===== src/rtl/pinmux_bbm_ctrl.sv =====
// Output pin multiplexer with break-before-make reselection: a reselected pin has
// its output enable held low for GUARD_CYCLES+1 cycles while the source changes.
module pinmux_bbm_ctrl #(
  parameter int PIN_NUM      = 70,
  parameter int SRC_NUM      = 4,
  parameter int GUARD_CYCLES = 4,
  parameter int SEL_W        = $clog2(SRC_NUM+1),
  parameter int PIN_W        = $clog2(PIN_NUM)
) (
  input  logic                       clk_i,
  input  logic                       rst_ni,
  input  logic                       cfg_valid_i,
  output logic                       cfg_ready_o,
  input  logic [PIN_W-1:0]           cfg_pin_i,
  input  logic [SEL_W-1:0]           cfg_sel_i,
  output logic                       cfg_err_o,
  output logic                       busy_o,
  input  logic [PIN_NUM*SRC_NUM-1:0] src_out_i,
  input  logic [PIN_NUM*SRC_NUM-1:0] src_oe_i,
  output logic [PIN_NUM-1:0]         pin_out_o,
  output logic [PIN_NUM-1:0]         pin_oe_o,
  output logic [PIN_NUM*SEL_W-1:0]   sel_o
);

  localparam int CNT_W = (GUARD_CYCLES < 1) ? 1 : $clog2(GUARD_CYCLES+1);

  if (GUARD_CYCLES < 1) begin : g_bad_guard
    $error("GUARD_CYCLES must be >= 1");
  end

  typedef enum logic [1:0] {IDLE, BREAK, MAKE} state_e;

  state_e                        state_q, state_d;
  logic [CNT_W-1:0]              cnt_q, cnt_d;
  logic [PIN_W-1:0]              pin_q, pin_d;
  logic [SEL_W-1:0]              nsel_q, nsel_d;
  logic [PIN_NUM-1:0][SEL_W-1:0] sel_q, sel_d;
  logic [PIN_NUM-1:0]            guard_q, guard_d;
  logic [PIN_NUM-1:0]            out_q, out_d;
  logic [PIN_NUM-1:0]            oe_q, oe_d;
  logic                          err_q, err_d;

  // Source mux: selection s picks packed bit p*SRC_NUM+s-1; 0 drives nothing.
  always_comb begin
    out_d = '0;
    oe_d  = '0;
    for (int p = 0; p < PIN_NUM; p++) begin
      for (int s = 0; s < SRC_NUM; s++) begin
        if (sel_q[p] == SEL_W'(s+1)) begin
          out_d[p] = src_out_i[p*SRC_NUM+s];
          oe_d[p]  = src_oe_i[p*SRC_NUM+s];
        end
      end
    end
  end

  always_comb begin
    state_d = state_q;
    cnt_d   = cnt_q;
    pin_d   = pin_q;
    nsel_d  = nsel_q;
    sel_d   = sel_q;
    guard_d = guard_q;
    err_d   = 1'b0;
    case (state_q)
      IDLE: begin
        if (cfg_valid_i) begin
          if (int'(cfg_pin_i) >= PIN_NUM || int'(cfg_sel_i) > SRC_NUM) begin
            err_d = 1'b1;
          end else if (cfg_sel_i != sel_q[cfg_pin_i]) begin
            pin_d              = cfg_pin_i;
            nsel_d             = cfg_sel_i;
            guard_d[cfg_pin_i] = 1'b1;
            cnt_d              = CNT_W'(GUARD_CYCLES-1);
            state_d            = BREAK;
          end
        end
      end
      BREAK: begin
        if (cnt_q == '0) begin
          sel_d[pin_q] = nsel_q;
          state_d      = MAKE;
        end else begin
          cnt_d = cnt_q - 1'b1;
        end
      end
      MAKE: begin
        // out_q/oe_q reload from the new source on this edge, so the guard can drop
        guard_d[pin_q] = 1'b0;
        state_d        = IDLE;
      end
      default: state_d = IDLE;
    endcase
  end

  always_ff @(posedge clk_i) begin
    if (!rst_ni) begin
      state_q <= IDLE;
      cnt_q   <= '0;
      pin_q   <= '0;
      nsel_q  <= '0;
      sel_q   <= '0;
      guard_q <= '0;
      out_q   <= '0;
      oe_q    <= '0;
      err_q   <= 1'b0;
    end else begin
      state_q <= state_d;
      cnt_q   <= cnt_d;
      pin_q   <= pin_d;
      nsel_q  <= nsel_d;
      sel_q   <= sel_d;
      guard_q <= guard_d;
      out_q   <= out_d;
      oe_q    <= oe_d;
      err_q   <= err_d;
    end
  end

  assign cfg_ready_o = (state_q == IDLE);
  assign busy_o      = ~cfg_ready_o;
  assign cfg_err_o   = err_q;
  assign pin_out_o   = out_q;
  assign pin_oe_o    = oe_q & ~guard_q;
  assign sel_o       = sel_q;

endmodule


===== config.mk =====
export PLATFORM = asap7
export DESIGN_NAME = pinmux_bbm_ctrl
export DESIGN_NICKNAME = d
export VERILOG_FILES = /design/src/rtl/pinmux_bbm_ctrl.sv
export SDC_FILE = /design/constraint.sdc
export NUM_CORES = 1
export LEC_CHECK = 0
export ABC_AREA = 1
export ABC_CLOCK_PERIOD_IN_PS = 493
export BUFFER_PORTS_ARGS = -buffer_cell BUFx2_ASAP7_75t_R
export CORE_AREA = 2 2 39.4 39.6
export CORNER = TC
export DETAILED_ROUTE_END_ITERATION = 10
export DIE_AREA = 0 0 41.4 41.6
export PLACE_DENSITY = 0.63
export SLEW_MARGIN = 20
export SYNTH_ARGS = -nofsm -noshare
export SYNTH_HDL_FRONTEND = slang
export SYNTH_SLANG_ARGS = --single-unit

===== constraint.sdc =====
# times in ps, capacitances in fF
create_clock -name clk_i -period 493 [get_ports clk_i]
set_input_delay 24.65 -clock clk_i [delete_from_list [all_inputs] [get_ports clk_i]]
set_output_delay 24.65 -clock clk_i [all_outputs]
set_load 2 [all_outputs]

Yosys cells after proc, flatten, opt, wreduce, memory -nomap -nowiden
Cells that the tools add are included.

Bits in registers: 436. Logic and storage cells: 977.

Add/subtract/negate cells: 1. Order comparisons: 6. Equality and inequality tests: 288. Multiplexer cells: 584. Bitwise logic cells: 7. Reductions and logical operators: 13.

Operators by type and width (count): $mux W1 (563); $eq A3 B2 Y1 const B (140); $bwmux W210 (1); $eq A3 B1 Y1 const B (70); $eq A3 B3 Y1 const B (70); $mux W70 (3); $and A70 B70 Y70 (2); $not A70 Y70 (2); $pmux W70 S2 (1); $or A70 B70 Y70 (1); $bmux W3 S7 (1); $demux W3 S7 (1); $mux W3 (6); $lt A7 B8 Y1 const B (2); $demux W1 S7 (2); $ge A7 B1 Y1 const B (2); $reduce_and A4 Y1 (3); $mux W2 (4); $ne A2 B2 Y1 const B (4); $ge A7 B7 Y1 const B (1); $pmux W3 S2 (1); $reduce_and A5 Y1 (1); $pmux W2 S2 (1); $reduce_bool A2 Y1 (2); other kinds (13) (15).

Depth between registers and ports, before layout
Gate-level depths: netlist of run 1.

Depth after elaboration: 9. Mapped depth: 19. Gate-level depth less buffers: 16.

Worst setup path before layout of run 1
OpenSTA, ideal clock, no wires.

Kind: reg2reg. From: register sel_q (netlist bit sel_o[60]). To: register guard_q[42]. Arrival: 362.3 ps. Path slack: 110.2 ps. Stages on the path, launching flop included: 17. Period minus slack after synthesis: 382.8 ps. Cell sequence: DFFHQNx1 -> INVx1 -> NOR2x1 -> OR2x2 -> OAI21x1 -> OAI21x1 -> NAND2x1 -> NOR2x1 -> OAI21x1 -> OAI21x1 -> NAND2x1 -> NAND3x1 -> OAI21x1 -> BUFx12f -> BUFx12f -> OAI21x1 -> NOR2x2.

Word-level cells in the longest chain between the ends: 5.

Ends and longest elaborated chain: start, declared (RTL line 37) `logic [PIN_NUM-1:0][SEL_W-1:0] sel_q, sel_d;`; start signal, assigned (RTL line 112) `sel_q <= sel_d;`; $bmux W3 S7 (RTL line 70) `end else if (cfg_sel_i != sel_q[cfg_pin_i]) begin`; $mux W3 (implied by the code) (RTL line 70); $ne A3 B3 Y1 (RTL line 70); $ne A2 B1 Y1 (no line); $reduce_and A4 Y1 (no line); end signal, assigned (RTL line 113) `guard_q <= guard_d;`; end, declared (RTL line 38) `logic [PIN_NUM-1:0] guard_q, guard_d;`.

Every way passes these cells. The select of a mux whose other input is x is not followed. A chain may end at the register's enable or synchronous reset.

Final worst setup path of run 1
From: register sel_q (netlist bit sel_o[114]). To: register guard_q[21].

Same word-level chain as after synthesis.

==> metrics, run 1 <==
CP arrival=562 ps; Fin. Hold Viols=0; syn nets=between 4000 and 5000; num rows=138; Max Buffers Root-to-Sink=3; sequential share of power=42.6%; share of cells above drive strength 1=between 50% and 60%; Unique masters post-synth=33; Avg Cell Area, Syn=0.115 µm²; PwrDens=between 4000 and 5000 nW/µm²; CP Data Required Time=578 ps; Num Clock Sinks=436; postcts setup bufs=0; clk slew on worst S/H paths=19 ps; routed wl M3=8090 µm; area leader, netlist=DFFHQNx1; CTS tree=done; CP Launch Type=flop; gpl congestion=0.628; Max Fclk=2090 MHz; Max VDD drop=3.79 mV; Comb pwr share=20.6%; switching power=~730 µW; Slew Viols, Final=0; filler cell count=7018; Max Cap Violations=0; fin crit period=about 480 ps; Synth Warn #=1; Die Wd=41.4 µm; Area growth syn-to-layout=35.6%; worst slew pin tran=a little under 200 ps; Vias=about 42000; Synth area leaders=DFFHQNx1, OA21x2, AND3x1; final setup fails=0; leakage=0.616 µW; Worst setup EP type=flop; Initial Util=30.0%; status=complete, no violations; Worst Hold Class=in -> reg; Port Buffers=925; Post-DRT Antenna Nets=0; period utilization=96.9%; M2 wire length=6490 µm; Detailed Routing Iterations Pass 1=4; M4 wire length=2390 µm; Seq cells post-synth=436; nets=5944; CTS Buf Count=28; Seq/Total Area, Yosys=30.5%; ant diodes=0; CP Max Fanout=50; Die Ht=between 40 and 50 µm; hold slack=just under 9 ps; mean number of vias per cell=7.39; clock latency on the worst-skew pair=~110 ps; Synth Instances=3632; Worst Clk Skew=about 15 ps; GRT Resource Usage Total=12.1%; drt drc=0; Max-slew headroom=about 40%; gr ovfl total=0; Clk network pwr share=between 30% and 40%; final core utilization=40.6%; post-DR wirelength/cell=3.18 µm; H-tree depth=1; multi-input logic area=around 250 µm²; Sw Ratio=28.2%; largest net degree at the start of global routing=121; drt first-iter violations=about 840; synth cell count leaders=DFFHQNx1, INVx1, AND3x1; vias in the first global route=38200; post-synth top area share=30.5%; Routed WL=18200 µm; Most used DFF post-synth=DFFHQNx1; Sequential Area=127 µm²; WS Path Type=reg -> reg; hpwl dp=14200 µm; Internal=between 1500 and 2000 µW; most common cell in the netlist=DFFHQNx1; RSZ-0062 raised after global routing=no; post-synthesis async set-or-reset flop share=0%; Fin Setup TNS=0 ps; Post-Syn Area=417 µm²; clk root buf=BUFx8; Die Area=1720 µm²; core area=approximately 1400 µm²; IO Pins=926; first-pass GRT wire length=between 20000 and 30000 µm
-- final cells by class --
class                      count  share of cell area, %
multi-input combinational   2540                   44.3
timing repair buffer        1933                   25.6
sequential                   436                   22.5
inverter                     432                   3.38
clock buffer                  42                   2.12
tap                          346                   1.79
clock inverter                10                  0.284
-- placed cells by master (no fill, tap or decap), types with 4 or more instances in the layout --
cell,netlist,routed
BUFx2,170,1867
DFFHQNx1,436,433
INVx1,426,425
AND3x1,395,395
NAND2x1,380,380
OA21x2,342,342
AO21x1,292,292
NOR2x1,218,218
OA211x2,210,210
AND4x1,187,187
OAI21x1,154,154
OR3x1,84,84
AND2x2,78,78
AOI21x1,74,74
BUFx3,16,40
NOR2x2,36,36
AND2x4,31,31
BUFx16f,0,28
NAND3x1,24,24
BUFx6f,13,15
AO32x1,14,14
BUFx10,0,10
NOR3x1,9,9
BUFx24,0,6
INVx2,3,4
BUFx8,0,4
BUFx4f,9,4
INVx3,1,4
-- state kept, by name (all words and copies together) (netlist names) --
signal and flops:
pin_out_o 70, sel_o 210, guard_q 70, oe_q 70, state_q 2, pin_q 7, cnt_q 3, nsel_q 3
cfg_err_o 1
-- worst max-delay path: stages (launching register included) --
cell and delay, ps:
DFFHQNx1 72, INVx1 39, NAND2x1 23, AO21x1 26
AOI21x1 13, OAI21x1 20, NAND2x1 13, OAI21x1 27
INVx1 17, OAI21x1 16, NAND2x1 16, NAND3x1 20
OAI21x1 25, BUFx6f 40, AND2x2 43, NOR2x1 11
-- logic make-up after synthesis --
| logic type | count (synthesis) | share of synthesized area (%) |
|---|---|---|
| AOI/OAI and AO/OA | 1092 | 27.4 |
| buffers and inverters | 656 | 9.46 |
| DFF | 436 | 30.5 |
| and+or+nand+nor | 1448 | 32.6 |
-- routing by layer --
layer / GRT usage [%] / vias up / part of all wire (%)
M6: 0 / 0 / 0
M3: 23.3 / 3223 / 44
M1: - / 16000 / -
M4: 4.87 / 754 / 13
M2: 26.4 / 22500 / 36
M5: 4.50 / 4 / 6.9
M7: 0 / - / 0
-- power by group through the flow --
stage / logic, µW / clock network [µW] / registers, µW
after floorplan: 341 / 0 / 1140
after global placement: 456 / 0 / 1150
after detailed placement: 459 / 0 / 1150
after CTS: 527 / 966 / 1110
after global routing: 555 / 995 / 1110
final: 535 / 958 / 1110
-- worst paths after layout --
path,from,slack [ps],end,depth (start not counted)
max,sel_o[114]$_SDFFE_PN0P_,15,guard_q[21]$_SDFFE_PN0P_,15
min,src_out_i[35],9,pin_out_o[8]$_SDFF_PN0_,6
max reg2reg,sel_o[114]$_SDFFE_PN0P_,15,guard_q[21]$_SDFFE_PN0P_,15
min reg2reg,pin_q[6]$_SDFFE_PN0P_,57,pin_q[6]$_SDFFE_PN0P_,1
-- metrics by stage --
stage,power (µW),setup WS (ps),instances,area (µm²)
after floorplan,1480,110,3632,417
after global placement,1610,9.27,4741,481
after detailed placement,1610,1.33,4741,481
after CTS,2610,31.0,5734,564
after global routing,2660,9.22,5739,565
final,2600,15.3,5739,565
-- timing repair --
item                                   CTS  global route
endpoints found under the hold margin  152            19
hold buffers                           941             2
gates resized for setup                  0             0
Note: power is estimated with default switching activity, not from simulation.
==> inputs of run 2 (changes only) <==
--- a/config.mk
+++ b/config.mk
@@ -12,6 +12,7 @@
 export CORNER = TC
 export DETAILED_ROUTE_END_ITERATION = 10
 export DIE_AREA = 0 0 41.4 41.6
+export MAX_ROUTING_LAYER = M5
 export PLACE_DENSITY = 0.63
 export SLEW_MARGIN = 20
 export SYNTH_ARGS = -nofsm -noshare
==> metrics, run 2 (same netlist as run 1, synthesis figures left out) <==
status=complete, no violations; CTS Buf Count=28 (unchanged); Worst path top cell family by delay=simple AND/OR/NAND/NOR gates; Die Ht=41.6 µm (unchanged); Worst setup EP type=flop; slowest CP cell=DFFHQNx1; crit-path most repeated cell=OAI21x1; worst slack, placed=12.9 ps (+11.5 ps); share of cells above drive strength 1=50.1% (+0.056 points); first-pass GRT wire length=24900 µm (-0.46%); num rows=138 (unchanged); CP Data Required Time=580 ps (+3 ps); IO Pins=926 (unchanged); drt drc=0 (unchanged); postcts setup bufs=0 (unchanged); M2 wire length=6560 µm (+0.94%); nets=5950 (+0.10%); most common cell after layout, fill and taps aside=BUFx2; leakage=0.614 µW (-0.42%); Routed WL=18300 µm (+0.14%); gpl congestion=0.706 (+12%); commonest non-fill, non-tap cells in the layout=BUFx2, DFFHQNx1, INVx1, AND3x1, NAND2x1; hpwl dp=14400 µm (+1.0%); Slew Viols, Final=0 (unchanged); clock latency on the worst-skew pair=109 ps (+2 ps); routed wl M3=8260 µm (+2.1%); worst slew pin tran=226 ps (+31.9 ps); # hold bufs at CTS=938 (-0.32%); Max Fclk=2110 MHz (+0.79%); max reg flops=210 (unchanged); Die Area=1720 µm² (unchanged); WS Path Type=reg -> reg; Die Wd=41.4 µm (unchanged); period utilization=96.1% (-0.76 points); M4 wire length=2320 µm (-3.1%); final core utilization=40.5% (-0.096 points); Max-slew headroom=29.3% (-10 points); CTS tree=done; Port Buffers=925 (unchanged); CP Max Fanout=58 (+16%); Slowest Stage Delay on Critical Path=74 ps (+2 ps); Num Clock Sinks=436 (unchanged); ant diodes=0 (unchanged); Area growth syn-to-layout=35.3%; fin crit period=474 ps (-3.73 ps); Worst Clk Skew=17.1 ps (+2.63 ps); Max Cap Violations=0 (unchanged); core area=1390 µm² (unchanged); Max VDD drop=4.46 mV (+18%); clk slew on worst S/H paths=16 ps (-3 ps); mean number of vias per cell=7.41 (+0.25%); Worst Hold Class=in -> reg; GRT Resource Usage Total=15.7% (+3.6 points); Max Buffers Root-to-Sink=3 (unchanged); worst-path cell chain=INVx1 -> NAND2x1 -> AO21x1 -> AOI21x1 -> OAI21x1 -> NAND2x1 -> OAI21x1 -> INVx1 -> OAI21x1 -> NAND2x1 -> NAND3x1 -> OAI21x1 -> BUFx6f -> AND2x2 -> NOR2x1; Fin Setup TNS=0 ps (unchanged); post-DR wirelength/cell=3.18 µm (about the same); Post-DRT Antenna Nets=0 (unchanged); Final Worst Setup Slack=19.0 ps (+3.73 ps); H-tree depth=1 (unchanged); Initial Util=30.0% (unchanged); clk root buf=BUFx8; Buf/Inv on CP=3 (unchanged); Pwr Total=2570 µW (-1.5%); post-cts resize count=0 (unchanged); hold slack=7.30 ps (-1.56 ps); PwrDens=4550 nW/µm² (-1.2%); Fin. Hold Viols=0 (unchanged); Vias=42600 (+0.36%); gr ovfl total=0 (unchanged); CP arrival=561 ps (about the same); drt first-iter violations=827 (-1.2%); final setup fails=0 (unchanged); RSZ-0062 raised after global routing=no; filler cell count=6929 (-1.3%); Detailed Routing Iterations Pass 1=4 (unchanged); CP Launch Type=flop; vias in the first global route=38300 (+0.20%); largest net degree at the start of global routing=127 (+5.0%)
-- run 2: worst paths after layout --
kind | end | slack (ps) | cells past startpoint | from
max | guard_q[35]$_SDFFE_PN0P_ | 19 | 15 | sel_o[114]$_SDFFE_PN0P_
min | pin_out_o[50]$_SDFF_PN0_ | 7 | 3 | rst_ni
max reg2reg | guard_q[35]$_SDFFE_PN0P_ | 19 | 15 | sel_o[114]$_SDFFE_PN0P_
min reg2reg | pin_q[6]$_SDFFE_PN0P_ | 58 | 1 | pin_q[6]$_SDFFE_PN0P_
-- run 2: area by class of cell --
cell class / count / area [µm²] / share of cell area [%]
Clock buffer: 42 / 11.5 / 2.04
Clock inverter: 10 / 1.33 / 0.235
Inverter: 432 / 19.1 / 3.39
Multi-Input combinational cell: 2540 / 250 / 44.4
Sequential cell: 436 / 127 / 22.6
Tap cell: 346 / 10.1 / 1.79
Timing Repair Buffer: 1939 / 144 / 25.6
-- run 2: power by group --
group	total [µW]	switching, µW	leakage (µW)	internal [µW]
sequential	1110	25.5	0.0961	1090
clock	923	423	0.0189	500
combinational	530	275	0.499	254
-- run 2: worst register-to-register path, stage by stage, from the launching register on --
cell and delay [ps]:
DFFHQNx1 74, INVx1 42, NAND2x1 25, AO21x1 25, AOI21x1 12, OAI21x1 21, NAND2x1 14, OAI21x1 26
INVx1 20, OAI21x1 17, NAND2x1 16, NAND3x1 20, OAI21x1 18, BUFx6f 38, AND2x2 77, NOR2x1 11
-- run 2: through the flow --
stage,std cells,area [µm²]
finish,5745,563
global route,5745,563
CTS,5745,563
detailed placement,4755,482
global placement,4755,482
floorplan,3632,417
-- run 2: metal layers --
layer | up-vias | global-route usage, % | share of wire (%)
M7 | - | - | 0
M6 | 0 | - | 0
M4 | 727 | 4.72 | 13
M1 | 16000 | - | -
M3 | 3296 | 23.9 | 45
M5 | 0 | 3.94 | 6.2
M2 | 22600 | 26.3 | 36
==> inputs of run 3 (changes only) <==
--- a/config.mk
+++ b/config.mk
@@ -8,12 +8,12 @@
 export ABC_AREA = 1
 export ABC_CLOCK_PERIOD_IN_PS = 493
 export BUFFER_PORTS_ARGS = -buffer_cell BUFx2_ASAP7_75t_R
-export CORE_AREA = 2 2 39.4 39.6
+export CORE_AREA = 2 2 29.9 30.1
 export CORNER = TC
 export DETAILED_ROUTE_END_ITERATION = 10
-export DIE_AREA = 0 0 41.4 41.6
+export DIE_AREA = 0 0 31.9 32.1
 export MAX_ROUTING_LAYER = M5
-export PLACE_DENSITY = 0.63
+export PLACE_DENSITY = 0.93
 export SLEW_MARGIN = 20
 export SYNTH_ARGS = -nofsm -noshare
 export SYNTH_HDL_FRONTEND = slang
==> constraint.sdc (replaced) <==
# times in ps, capacitances in fF
create_clock -name clk_i -period 493 [get_ports clk_i]
set_input_delay 49.3 -clock clk_i [delete_from_list [all_inputs] [get_ports clk_i]]
set_output_delay 49.3 -clock clk_i [all_outputs]
set_load 2 [all_outputs]
==> metrics, run 3 (same netlist as run 1, synthesis figures left out) <==
switching power=683 µW (-5.6%); CTS Buf Count=25 (-11%); clock latency on the worst-skew pair=103 ps (-7 ps); period utilization=96.3% (+0.17 points); reg2reg setup slack=18 ps (about the same); share of cells above drive strength 1=42.1% (-8.0 points); max reg flops=210 (unchanged); Worst setup EP type=flop; clk slew on worst S/H paths=21 ps (+5 ps); clk root buf=BUFx8; max layer used=M5; hpwl dp=12700 µm (-11%); mean number of vias per cell=8.18 (+10%); fin crit period=475 ps (+0.843 ps); CTS tree=done; Max Cap Violations=0 (unchanged); worst-path cell chain=INVx1 -> NOR2x1 -> NOR3x1 -> NOR2x1 -> AOI21x1 -> NOR2x1 -> NAND2x1 -> AOI21x1 -> NAND3x1 -> NAND2x1 -> NAND3x1 -> OAI21x1 -> BUFx24 -> AND2x4 -> NOR2x2; Max-slew headroom=19.7% (-9.6 points); Internal=1750 µW (-5.2%); Detailed Routing Iterations Pass 1=4 (unchanged); reg2reg end=guard_q[66]$_SDFFE_PN0P_; gpl congestion=0.757 (+7.2%); Comb pwr share=19.6% (-1.1 points); final setup fails=0 (unchanged); post-DR wirelength/cell=3.26 µm (+2.6%); multi-input logic area=250 µm² (unchanged); Sw Ratio=28.1% (-0.089 points); leakage=0.533 µW (-13%); filler cell count=3749 (-46%); Max Fclk=2110 MHz (-0.18%); drt drc=0 (unchanged); IO Pins=926 (unchanged); Routed WL=16000 µm (-12%); Die Area=1020 µm² (-41%); WHS Endpoint=oe_q[58]$_SDFF_PN0_; H-tree depth=1 (unchanged); Fin. Hold Viols=0 (unchanged); R2R Path Start=sel_o[30]$_SDFFE_PN0P_; commonest non-fill, non-tap cells in the layout=BUFx2, DFFHQNx1, INVx1, AND3x1, NAND2x1; CP Launch Type=flop; Max Buffers Root-to-Sink=3 (unchanged); Clk network pwr share=34.8% (-1.2 points); first-pass GRT wire length=22200 µm (-11%); largest net degree at the start of global routing=151 (+19%); vias in the first global route=35200 (-8.2%); Die Ht=32.1 µm (-23%); crit-path most repeated cell=NOR2x1; RSZ-0062 raised after global routing=no; Pwr Total=2430 µW (-5.3%); Max VDD drop=3.48 mV (-22%); CP arrival=557 ps (-4 ps); Area growth syn-to-layout=21.2%; gr ovfl total=0 (unchanged); Sequential Area=127 µm² (unchanged); hold slack=4.58 ps (-2.73 ps); Port Buffers=925 (unchanged); M4 wire length=2860 µm (+23%); sequential share of power=45.6% (+2.2 points); ant diodes=0 (unchanged); CP Max Fanout=84 (+45%); Post-DRT Antenna Nets=0 (unchanged); Slowest Stage Delay on Critical Path=70 ps (-4 ps); CP Data Required Time=575 ps (-5 ps); routed wl M3=7210 µm (-13%); num rows=103 (-25%); Vias=40100 (-5.7%); M2 wire length=4830 µm (-26%); Die Wd=31.9 µm (-23%); most common cell after layout, fill and taps aside=BUFx2; Worst Min Path Start=src_oe_i[235]; Num Clock Sinks=436 (unchanged); status=complete, no violations; Worst Clk Skew=13.3 ps (-3.79 ps); nets=5205 (-13%); Fin Setup TNS=0 ps (unchanged); WHS Path Cells=4 (+1); Worst Hold Class=in -> reg; Slew Viols, Final=0 (unchanged); slowest CP cell=DFFHQNx1; worst slew pin tran=257 ps (+30.8 ps); final core utilization=65.3% (+25 points); PwrDens=4810 nW/µm² (+5.7%); WS Path Type=reg -> reg; Initial Util=53.9% (+24 points); drt first-iter violations=1140 (+38%); reg2reg path depth=15 (unchanged); postcts setup bufs=0 (unchanged); GRT Resource Usage Total=23.0% (+7.4 points); core area=773 µm² (-44%)
[run 3: final cells by class]
class / instances / share of cell area (%)
Inverter: 432 / 3.78
Sequential cell: 436 / 25.2
Tap cell: 258 / 1.49
Clock inverter: 9 / 0.237
Clock buffer: 36 / 1.98
Timing Repair Buffer: 1197 / 17.8
Multi-Input combinational cell: 2540 / 49.5
[run 3: how the worst max path moves through the flow]
stage,start,to,slack (ps),cells after the start
floorplan,cfg_pin_i[1],guard_q[42]$_SDFFE_PN0P_,96,17
global placement,cfg_pin_i[1],guard_q[4]$_SDFFE_PN0P_,3,18
detailed placement,cfg_pin_i[1],guard_q[5]$_SDFFE_PN0P_,-2,18
CTS,sel_o[30]$_SDFFE_PN0P_,guard_q[17]$_SDFFE_PN0P_,57,15
global route,sel_o[30]$_SDFFE_PN0P_,guard_q[66]$_SDFFE_PN0P_,23,15
finish,sel_o[30]$_SDFFE_PN0P_,guard_q[66]$_SDFFE_PN0P_,18,15
[run 3: what timing repair did]
item,4_1_cts,5_1_grt
endpoints found under the hold margin,148,2
gates resized for setup,0,0
hold buffers,218,2
[run 3: stage by stage]
stage | worst slack (ps) | cell area, µm² | std cells
6_report | 18.2 | 505 | 4908
5_1_grt | 22.7 | 505 | 4908
4_1_cts | 56.7 | 505 | 4906
3_5_place_dp | -2.38 | 478 | 4643
3_3_place_gp | 3.05 | 478 | 4643
2_1_floorplan | 96.3 | 417 | 3632
[run 3: per-layer routing]
layer	up-vias	GRT usage (%)
M1	14500	-
M2	20500	37.4
M3	4385	34.7
M4	786	8.26
M5	0	6.37
M6	0	-
M7	-	-
[run 3: power groups by stage]
stage                     Combinational (µW)  Clock (µW)  Sequential [µW]
final                                    476         845             1110
after detailed placement                 446           0             1150
after global placement                   442           0             1150
after floorplan                          341           0             1140
after CTS                                470         842             1110
after global routing                     489         868             1110
[run 3: critical path: cells and delay by family, from the launching register on]
| family | cells | cell delay [ps] |
|---|---|---|
| flip-flops | 1 | 70 |
| AO/OA/AOI/OAI | 3 | 48 |
| buffers and inverters | 2 | 85 |
| AND/OR/NAND/NOR | 10 | 210 |
